## src/rtl/wb_stage.sv

```systemverilog
// Writeback stage of the 4-stage RV32I pipeline: registers the execute/memory result,
// aligns load data, drives the register file write port and keeps the retired count.
module wb_stage #(
  parameter int XLEN = 32
) (
  input  logic            clk,
  input  logic            rst,
  input  logic            ex_valid,
  input  logic            ex_reg_wen,
  input  logic [4:0]      ex_rd,
  input  logic [1:0]      ex_wb_sel,
  input  logic [XLEN-1:0] ex_alu_result,
  input  logic [XLEN-1:0] ex_pc_plus4,
  input  logic [2:0]      ex_funct3,
  input  logic [XLEN-1:0] dmem_rdata,
  input  logic            stall,
  input  logic            flush,
  output logic            wb_wen,
  output logic [4:0]      wb_rd,
  output logic [XLEN-1:0] wb_data,
  output logic            fwd_valid,
  output logic [63:0]     instret
);

  logic            r_valid;
  logic            r_reg_wen;
  logic [4:0]      r_rd;
  logic [1:0]      r_wb_sel;
  logic [XLEN-1:0] r_alu_result;
  logic [XLEN-1:0] r_pc_plus4;
  logic [2:0]      r_funct3;
  logic [63:0]     r_instret;

  logic [7:0]      w_byte;
  logic [15:0]     w_half;
  logic [XLEN-1:0] w_load;
  logic            w_retire;

  // stall and flush are level controls sampled at every rising edge; flush beats stall,
  // and the instruction already in WB retires on any edge where it is valid and unstalled.
  assign w_retire = r_valid & ~stall;

  always_ff @(posedge clk or negedge rst) begin
    if (!rst) begin
      r_valid      <= 1'b0;
      r_reg_wen    <= 1'b0;
      r_rd         <= '0;
      r_wb_sel     <= '0;
      r_alu_result <= '0;
      r_pc_plus4   <= '0;
      r_funct3     <= '0;
      r_instret    <= '0;
    end else begin
      if (w_retire) r_instret <= r_instret + 64'd1;
      if (flush) begin
        r_valid <= 1'b0;
      end else if (!stall) begin
        r_valid      <= ex_valid;
        r_reg_wen    <= ex_reg_wen;
        r_rd         <= ex_rd;
        r_wb_sel     <= ex_wb_sel;
        r_alu_result <= ex_alu_result;
        r_pc_plus4   <= ex_pc_plus4;
        r_funct3     <= ex_funct3;
      end
    end
  end

  // Halfword selection ignores addr[0]: misaligned halves are not trapped here.
  assign w_byte = dmem_rdata[{r_alu_result[1:0], 3'b000} +: 8];
  assign w_half = r_alu_result[1] ? dmem_rdata[31:16] : dmem_rdata[15:0];

  always_comb begin
    w_load = dmem_rdata;
    case (r_funct3)
      3'b000:  w_load = {{(XLEN-8){w_byte[7]}}, w_byte};
      3'b001:  w_load = {{(XLEN-16){w_half[15]}}, w_half};
      3'b100:  w_load = {{(XLEN-8){1'b0}}, w_byte};
      3'b101:  w_load = {{(XLEN-16){1'b0}}, w_half};
      default: w_load = dmem_rdata;
    endcase
  end

  always_comb begin
    wb_data = r_alu_result;
    case (r_wb_sel)
      2'b01:   wb_data = w_load;
      2'b10:   wb_data = r_pc_plus4;
      default: wb_data = r_alu_result;
    endcase
  end

  assign wb_rd     = r_rd;
  assign wb_wen    = r_valid & r_reg_wen & (r_rd != 5'd0) & ~stall;
  assign fwd_valid = wb_wen;
  assign instret   = r_instret;

endmodule

```

## config.mk

```make
export PLATFORM = asap7
export DESIGN_NAME = wb_stage
export DESIGN_NICKNAME = d
export VERILOG_FILES = /design/src/rtl/wb_stage.sv
export SDC_FILE = /design/constraint.sdc
export NUM_CORES = 1
export LEC_CHECK = 0
export BUFFER_PORTS_ARGS = -buffer_cell BUFx2_ASAP7_75t_R
export CORE_ASPECT_RATIO = 1.75
export CORE_MARGIN = 1
export CORE_UTILIZATION = 50
export CORNER = TC
export CTS_CLUSTER_SIZE = 14
export DETAILED_ROUTE_END_ITERATION = 8
export PLACE_DENSITY = 0.88
export SYNTH_ARGS = -nofsm -noshare
export SYNTH_HDL_FRONTEND = slang
export SYNTH_SLANG_ARGS = --single-unit
```

## constraint.sdc

```tcl
# times in ps, capacitances in fF
create_clock -name clk -period 350 [get_ports clk]
set_input_delay 52.5 -clock clk [delete_from_list [all_inputs] [get_ports clk]]
set_output_delay 52.5 -clock clk [all_outputs]
set_load 1 [all_outputs]
```

==> reports/metrics.yaml, run 1 <==
fin_crit_sh: 1.186
violations: "setup timing"
p_int_mw: 0.9660
vias_per_cell: 6.689
avgSynthCellArea_um2: 0.1381
start_util: 0.5114
core_um2: 230.9
crit_type: "reg -> out"
wl_per_cell_um: 2.081
drt_iter0_markers: 270
route.final.wire_length_um: 3167
grt_usage: 0.1227
die_h_um: 22.33
grt_pass1_wl_um: 4688
crit_required_ps: 298
cts_tree: "done"
p_sw_mw: 0.4471
firstDrtPassIters: 4
design_area_um2: 160.9
drc_errors: 0
clockBufferDepth: 2
finClkSkew_ps: 7.200
die_area_um2: 304.0
synth_seq_area_share: 0.4495
fin_nets: 1476
crit_path_frequent_cell: "AO21x1"
slowest_delay_ps: 72
overflow: 0
layout-drive-gt1-share: 0.4141
layout.cells.non_filler: 1522
synth-seq-cells: 140
synth.most_common_cell: "DFFASRHQNx1"
outcome: "complete, but fails checks"
vias: 10180
drv_slew: 0
ios: 215
hold_path_class: "in -> reg"
gr-usage-m3: 0.2784
gr-max-usage-layer: "M3"
synth_area_leader_cell: "DFFASRHQNx1"
crit_fanout: 8
syn_area_um2: 118.1
antenna_cells: 0
fin_crit_ps: 415.0
slowest_stage: "DFFASRHQNx1"
worst_pin_slew_ps: 132.8
grt_pass1_vias: 9488
drv_cap: 0
cts_made_buffers: 17
leakagePower_nw: 113.9
finalHoldViolCount: 0
place_hpwl_um: 2308
use_m2: 0.2181
swShare: 0.3164
synth.area.top_cells: "DFFASRHQNx1, AO21x1, NOR2x1"
yosys.area.top_type_share: 0.4495
pwr-share-comb: 0.340
synthArstFlopShare: 1.000
fillCellCount: 984
dpl.cell_count: 1369
gp_congestion: 0.5864
yosysWarnings: 1
ir_worst_vdd_v: 0.003359
hold_path_depth: 3
htree_levels: 4
slew_headroom: 0.5851
synthToLayoutAreaGrowth_pct: 36.32
cts.sinks: 140
die_x_um: 13.62
root_buffer: "BUFx4"
fmax_mhz: 2409
grt_max_degree: 66
synthCells: 855
multi_input_area_um2: 56.70
worstRegToRegCells: 7
fin_ws_ps: -65.04
clkPwrFrac: 0.317
setup.worst_path.end_class: "primary output"
ant_nets: 0
placed_cell_area_um2: 146.5
synth_cell_types: 29
setup.worst_path.start_class: "register"
synthFlopType: "DFFASRHQNx1"
power_frac_seq: 0.344
row_count: 74
p_per_area_mw_per_mm2: 8781
grt.m4_usage: 0.04067
portBuffers: 214
synthTopCellsByCount: "DFFASRHQNx1, INVx1, AO21x1"
setup_viol: 32
finalHoldWorstSlack_ps: 4.723
seqCellArea_um2: 53.07
rsz0062_at_grt: "true"
p_total_mw: 1.413
insertion_delay_ps: 88
clkTransAtPathRegs_ps: 15
crit_chain: "AND2x2 -> AO21x1 -> AND3x1 -> OA211x2 -> AO21x1 -> AO221x1 -> BUFx3"
arrival_ps: 363
routing by layer:
metal  vias to the layer above  share of wire  routed length [um]
M2                        5449           0.28                 876
M4                         164           0.12                 372
M7                           -              0                   0
M5                           0          0.059                 186
M3                         798           0.55                1733
M6                           0              0                   0
M1                        3770              -                   -
power by group through the flow:
stage / registers (mW) / logic [mW] / clock network (mW)
after floorplan: 0.494 / 0.299 / 0
after global placement: 0.492 / 0.435 / 0
after detailed placement: 0.492 / 0.439 / 0
after CTS: 0.485 / 0.468 / 0.451
after global routing: 0.489 / 0.500 / 0.466
final: 0.486 / 0.480 / 0.447
timing repair:
action / CTS / global route
setup buffers: 4 / 2
pin swaps: 15 / 2
endpoints found under the setup margin: 35 / 34
cloned: 1 / 0
resized for setup: 27 / 0
hold buffers: 82 / 35
endpoints found under the hold margin: 120 / 35
flip-flops by register name (all words and copies together), names as in the netlist:
name,flops
r_wb_sel,2
r_pc_plus4,32
instret,64
r_alu_result,32
r_reg_wen,1
r_valid,1
wb_rd,5
r_funct3,3
logic make-up (layout without fill, tap and decap cells):
| kind of cell | count (synthesis) | after routing | synth area share |
|---|---|---|---|
| other | 1 | 140 | 0.0003705 |
| AOI/OAI and AO/OA | 238 | 239 | 0.2145 |
| xor gates and xnor gates | 31 | 31 | 0.04211 |
| buffers and inverters | 158 | 537 | 0.07101 |
| and+or+nand+nor | 287 | 287 | 0.2225 |
| DFF | 140 | 140 | 0.4495 |
worst max-delay path: cells and delay by family, from the launching register on:
kind	cells	cell delay, ps
compound gates	4	131
buf+inv	1	20
flops	1	72
simple gates	2	52
cell type report:
cell class | count | area share
tie | 140 | 0.03805
timing repair buffer | 400 | 0.1931
sequential | 140 | 0.3297
tap | 148 | 0.02681
clock buffer | 25 | 0.02844
clock inverter | 4 | 0.002084
multi-input combinational | 557 | 0.3523
inverter | 108 | 0.02944
layout by cell type, fill, tap and decap left out:
cell type and n:
AND2x2 23, AND3x1 30, AND4x1 2, AND5x1 1
AO21x1 102, AO221x1 29, AOI211x1 2, AOI21x1 21
AOI22x1 2, BUFx10 21, BUFx2 308, BUFx3 86
BUFx4 2, BUFx6f 7, BUFx8 1, DFFASRHQNx1 140
INVx1 107, INVx2 1, INVx3 1, INVx4 3
NAND2x1 46, NOR2x1 94, NOR3x1 5, OA211x2 4
OA21x2 55, OA22x2 7, OAI21x1 13, OAI22x1 4
OR2x2 16, OR3x1 27, OR3x2 3, OR4x1 31
OR5x1 9, TIEHIx1 140, XNOR2x2 30, XOR2x2 1
metrics by stage:
| stage | utilization | worst slack (ps) | TNS [ps] |
|---|---|---|---|
| 2_1_floorplan | - | -5.358 | -15.30 |
| 3_3_place_gp | 0.6344 | 0.6944 | 0 |
| 3_5_place_dp | 0.6344 | -5.561 | -14.45 |
| 4_1_cts | 0.6853 | -63.23 | -1812 |
| 5_1_grt | 0.6971 | -76.87 | -2252 |
| 6_report | 0.6971 | -65.04 | -1866 |
worst paths after layout:
kind	from	end	slack, ps
setup reg to reg	instret[12]	instret[34]	6
hold reg to reg	instret[53]	instret[53]	65
setup / recovery	r_alu_result[1]	wb_data[26]	-65
hold / removal	ex_pc_plus4[2]	r_pc_plus4[2]	5
max in group asynchronous	rst	r_alu_result[27]	225
min in group asynchronous	rst	instret[11]	13
No activity file was read; power rests on OpenSTA's default activity.
==> run 2: changes to the inputs <==
--- a/config.mk
+++ b/config.mk
@@ -13,6 +13,7 @@
 export CTS_CLUSTER_SIZE = 14
 export DETAILED_ROUTE_END_ITERATION = 8
 export PLACE_DENSITY = 0.88
+export SKIP_CTS_REPAIR_TIMING = 1
 export SYNTH_ARGS = -nofsm -noshare
 export SYNTH_HDL_FRONTEND = slang
 export SYNTH_SLANG_ARGS = --single-unit
==> run 2 against run 1 <==
Against the previous run: the run still ends with setup timing unresolved; non-clock buffer count increased by 2; sequential power about the same; fmax increased by 0.54%; cell area increased by 0.16%; combinational power about the same; setup slack improved by 2.2 ps; clock skew decreased by 1.1 ps; utilization increased by 0.11 points; power increased by 0.13%; global-route usage decreased by 0.71 points; clock power about the same; clock-buffer cell count unchanged.
==> reports/metrics.yaml, run 2 (synthesized netlist as in run 1, its figures left out) <==
reg2reg_to: "instret[33]"
die_x_um: 13.62
crit_path_frequent_cell: "AO21x1"
grt_max_degree: 66
worstRegToRegCells: 7
portBuffers: 214
drt_iter0_markers: 250
die_area_um2: 304.0
gp_congestion: 0.5864
worst-path-stages: 7
p_total_mw: 1.415
start_util: 0.5114
grt_usage: 0.1156
ios: 215
crit_fanout: 8
startpoint: "r_alu_result[1]"
clkTransAtPathRegs_ps: 14
cts.sinks: 140
slew_headroom: 0.6002
arrival_ps: 360
crit_chain: "AND2x2 -> AO21x1 -> AND3x1 -> OA211x2 -> AO21x1 -> AO221x1 -> BUFx3"
worst_pin_slew_ps: 127.9
final_util: 0.6982
grt_pass1_vias: 8819
rsz0062_at_grt: "true"
firstDrtPassIters: 4
layout-drive-gt1-share: 0.4164
fin_crit_sh: 1.179
placed_cell_area_um2: 146.5
p_per_area_mw_per_mm2: 8778
path_buf_inv: 1
crit_required_ps: 298
rr_startpoint: "instret[12]"
vias: 10060
crit_type: "reg -> out"
hold_path_class: "in -> reg"
post-place-ws_ps: -5.561
slowest_stage: "DFFASRHQNx1"
synthToLayoutAreaGrowth_pct: 36.54
drc_errors: 0
row_count: 74
layout.cells.non_filler: 1524
reg2reg_slack_ps: 3
drv_cap: 0
setup_viol: 32
finalHoldViolCount: 0
core_um2: 230.9
antenna_cells: 0
insertion_delay_ps: 86
place_hpwl_um: 2308
fillCellCount: 1007
setup.worst_path.start_class: "register"
setup.worst_path.end_class: "primary output"
grt_pass1_wl_um: 4419
fin_nets: 1478
leakagePower_nw: 114.3
final_cell_mix: "BUFx2, DFFASRHQNx1, TIEHIx1"
design_area_um2: 161.2
final.setup.tns_ps: -1775
outcome: "complete, but fails checks"
drv_slew: 0
ant_nets: 0
slowest_delay_ps: 72
dpl.cell_count: 1369
finalHoldWorstSlack_ps: 6.345
wl_per_cell_um: 2.052
fmax_mhz: 2422
finClkSkew_ps: 6.144
violations: "setup timing"
route.final.wire_length_um: 3128
layout_commonest_cell: "BUFx2"
vias_per_cell: 6.599
cts_tree: "done"
fin_ws_ps: -62.81
fin_crit_ps: 412.8
clockBufferDepth: 2
cp_top_family: "compound AO/OA/AOI/OAI gates"
htree_levels: 4
largest_register_ffs: 64
die_h_um: 22.33
cts_made_buffers: 17
crit_end: "wb_data[18]"
overflow: 0
ir_worst_vdd_v: 0.003471
root_buffer: "BUFx4"
-- run 2: changes by cell type in the layout (fill, tap and decap cells not counted) --
cell    previous run  this run
AND2x4             0         1
INVx2              1         3
BUFx3             86        88
INVx1            107       105
AND2x2            23        22
-- run 2: metal layers --
metal,vias to the layer above,GRT usage,routed length [um],share of wire
M7,-,0,0,0
M6,0,0,0,0
M5,0,0.05345,151,0.048
M4,129,0.04415,369,0.12
M3,799,0.2578,1729,0.55
M2,5355,0.2073,878,0.28
M1,3774,-,-,-
-- run 2: how the worst min path moves through the flow --
stage / startpoint / endpoint / slack (ps) / cells past startpoint
final: ex_alu_result[3] / r_alu_result[3] / 6 / 3
after global routing: ex_pc_plus4[1] / r_pc_plus4[1] / -0.3 / 3
after CTS: flush / r_valid / -25 / 2
after detailed placement: instret[53] / instret[53] / 65 / 1
after global placement: instret[53] / instret[53] / 62 / 1
after floorplan: rst / instret[0] / 31 / 0
-- run 2: area by class of cell --
type / count / area (um^2) / area share
Inverter: 108 / 4.768 / 0.02957
Tie cell: 140 / 6.124 / 0.03799
Sequential cell: 140 / 53.07 / 0.3292
Multi-Input combinational cell: 557 / 56.76 / 0.3521
Clock inverter: 4 / 0.3353 / 0.002080
Tap cell: 148 / 4.316 / 0.02677
Clock buffer: 25 / 4.578 / 0.02840
Timing Repair Buffer: 402 / 31.26 / 0.1939
-- run 2: power by group --
part / total, mW / leakage [nW] / switching (mW) / internal [mW]
Clock: 0.449 / 7.09 / 0.179 / 0.270
Sequential: 0.486 / 24.4 / 0.0455 / 0.441
Combinational: 0.480 / 82.8 / 0.224 / 0.256
Total: 1.42 / 114 / 0.449 / 0.966
-- run 2: worst min-delay path, delay by kind of cell --
kind	cells	cell delay, ps
compound gates	1	20
buf+inv	2	32
==> run 3: changes to the inputs <==
--- a/config.mk
+++ b/config.mk
@@ -5,10 +5,11 @@
 export SDC_FILE = /design/constraint.sdc
 export NUM_CORES = 1
 export LEC_CHECK = 0
+export ABC_AREA = 1
 export BUFFER_PORTS_ARGS = -buffer_cell BUFx2_ASAP7_75t_R
 export CORE_ASPECT_RATIO = 1.75
 export CORE_MARGIN = 1
-export CORE_UTILIZATION = 50
+export CORE_UTILIZATION = 51
 export CORNER = TC
 export CTS_CLUSTER_SIZE = 14
 export DETAILED_ROUTE_END_ITERATION = 8
==> run 3 against run 2 <==
Against the previous run: the run still ends with setup timing unresolved; hold slack worse by 0.11 ps; register-to-register slack gained 45 ps; sequential share of layout area decreased by 2.3 points; critical path depth is 1 higher; non-clock buffer count decreased by 31; critical path type unchanged; setup slack improved by 25 ps; sequential cell count stayed put; largest cell class unchanged; utilization fell by 1.4 points; global-route usage is 0.083 points higher.
==> reports/metrics.yaml, run 3 <==
fillCellCount: 1132
largest_register_ffs: 64
die_h_um: 23.19
setup.worst_path.end_class: "primary output"
yosysWarnings: 1
crit_chain: "BUFx6f -> AND2x2 -> AO21x1 -> AND3x2 -> BUFx6f -> AOI211x1 -> OAI21x1 -> BUFx3"
cts_tree: "done"
vias_per_cell: 6.313
place_hpwl_um: 2559
avgSynthCellArea_um2: 0.1336
syn_area_um2: 130.8
synthTopCellsByCount: "NOR2x1, INVx1, DFFASRHQNx1"
wl_per_cell_um: 2.028
synthFlopType: "DFFASRHQNx1"
routed-wl-m3_um: 1845
drc_errors: 0
cts_made_buffers: 17
die_area_um2: 327.1
gp_congestion: 0.6661
leakagePower_nw: 127.6
worst_pin_slew_ps: 140.1
slowest_stage: "DFFASRHQNx1"
clkTransAtPathRegs_ps: 15
fin_crit_ps: 387.5
cts.sinks: 140
synth_area_leader_cell: "DFFASRHQNx1"
start_util: 0.5159
synth.most_common_cell: "NOR2x1"
route.final.wire_length_um: 3320
grt_pass1_wl_um: 4717
hold_start: "ex_pc_plus4[5]"
violations: "setup timing"
ios: 215
m2Wirelength_um: 957
antenna_cells: 0
design_area_um2: 173.5
setup_viol: 32
p_per_area_mw_per_mm2: 8020
overflow: 0
reg2reg_slack_ps: 48
ant_nets: 0
crit_type: "reg -> out"
layout_commonest_cell: "BUFx2"
fin_ws_ps: -37.47
final_cell_mix: "BUFx2, NOR2x1, INVx1"
core_um2: 253.6
die_x_um: 14.11
hold_path_class: "in -> reg"
grt_usage: 0.1165
fin_nets: 1581
drv_slew: 0
row_count: 78
reg2reg_to: "instret[35]"
setup.worst_path.start_class: "register"
rr_startpoint: "r_valid"
clockBufferDepth: 2
synth_seq_area_share: 0.4057
fin_crit_sh: 1.107
root_buffer: "BUFx4"
outcome: "complete, but fails checks"
yosys.area.top_type_share: 0.4057
synthToLayoutAreaGrowth_pct: 32.64
crit_path_frequent_cell: "BUFx6f"
vias: 10340
drv_cap: 0
finalHoldViolCount: 0
wl_m4_um: 334
placed_cell_area_um2: 156.9
finClkSkew_ps: 6.873
grt_max_degree: 47
drt_iter0_markers: 406
synth-seq-cells: 140
slowest_delay_ps: 68
rsz0062_at_grt: "true"
min_to: "r_pc_plus4[5]"
portBuffers: 214
ir_worst_vdd_v: 0.003410
synthArstFlopShare: 1.000
synthCells: 979
firstDrtPassIters: 4
synth_cell_types: 34
layout-drive-gt1-share: 0.3822
htree_levels: 4
startpoint: "r_alu_result[1]"
arrival_ps: 335
fmax_mhz: 2581
grt_pass1_vias: 9176
insertion_delay_ps: 87
synth.area.top_cells: "DFFASRHQNx1, NOR2x1, AO21x1"
crit_required_ps: 298
hold_path_depth: 3
slew_headroom: 0.5621
worstRegToRegCells: 6
crit_fanout: 8
p_total_mw: 1.392
[run 3: changes by cell type after synthesis, sizes merged, moves of 29 or more]
cell   previous run  this run
NOR2             94       206
INV             108       160
XOR2              1        41
NAND2            46        84
XNOR2            30         0
AO221            29         0
[run 3: how the worst max path moves through the flow]
stage	end	slack, ps
after floorplan	wb_data[21]	65
after global placement	wb_data[23]	43
after global routing	wb_data[27]	-50
final	wb_data[27]	-37
after detailed placement	wb_data[26]	34
after CTS	wb_data[26]	-58
[run 3: worst max-delay path: cells and delay by family (launching register included)]
| kind | cells | cell delay, ps |
|---|---|---|
| and+or+nand+nor | 2 | 54 |
| DFF | 1 | 68 |
| buffers and inverters | 3 | 72 |
| AOI/OAI and AO/OA | 3 | 53 |
[run 3: cells by family (layout without fill, tap and decap cells)]
kind of cell | Yosys count | in the layout | synth area share
buffers and inverters | 199 | 562 | 0.07946
other | 1 | 140 | 0.0003343
and+or+nand+nor | 374 | 374 | 0.2755
DFF | 140 | 140 | 0.4057
xor gates and xnor gates | 41 | 41 | 0.05082
AOI/OAI and AO/OA | 224 | 224 | 0.1882
[run 3: cell type report]
| type | count | area, um^2 | share of cell area |
|---|---|---|---|
| clock inverter | 7 | 0.5686 | 0.003277 |
| multi-input combinational | 639 | 67.88 | 0.3912 |
| inverter | 160 | 7.159 | 0.04125 |
| clock buffer | 24 | 4.768 | 0.02747 |
| timing repair buffer | 371 | 29.41 | 0.1695 |
| tie | 140 | 6.124 | 0.03529 |
| tap | 156 | 4.549 | 0.02621 |
| sequential | 140 | 53.07 | 0.3058 |
[run 3: power breakdown]
part           internal, mW  switching [mW]
Sequential            0.411          0.0432
Clock                 0.289           0.192
Combinational         0.226           0.231
[run 3: through the flow]
step | util | cells | TNS (ps) | hold slack (ps) | setup WS, ps
after floorplan | - | 1118 | 0 | 31.34 | 65.07
after global placement | 0.6188 | 1477 | 0 | 65.48 | 42.70
after detailed placement | 0.6188 | 1477 | 0 | 64.84 | 33.76
after CTS | 0.6398 | 1508 | -1596 | -17.40 | -58.41
after global routing | 0.6843 | 1637 | -1461 | -0.8638 | -49.81
final | 0.6843 | 1637 | -1049 | 6.234 | -37.47
[run 3: per-layer routing]
layer / vias to the layer above / global-route usage / share of wire
M1: 3905 / - / -
M2: 5550 / 0.2097 / 0.29
M3: 734 / 0.2661 / 0.56
M4: 140 / 0.03675 / 0.10
M5: 4 / 0.05203 / 0.052
M6: 2 / 0 / 0.00090
M7: - / 0 / 0.0018
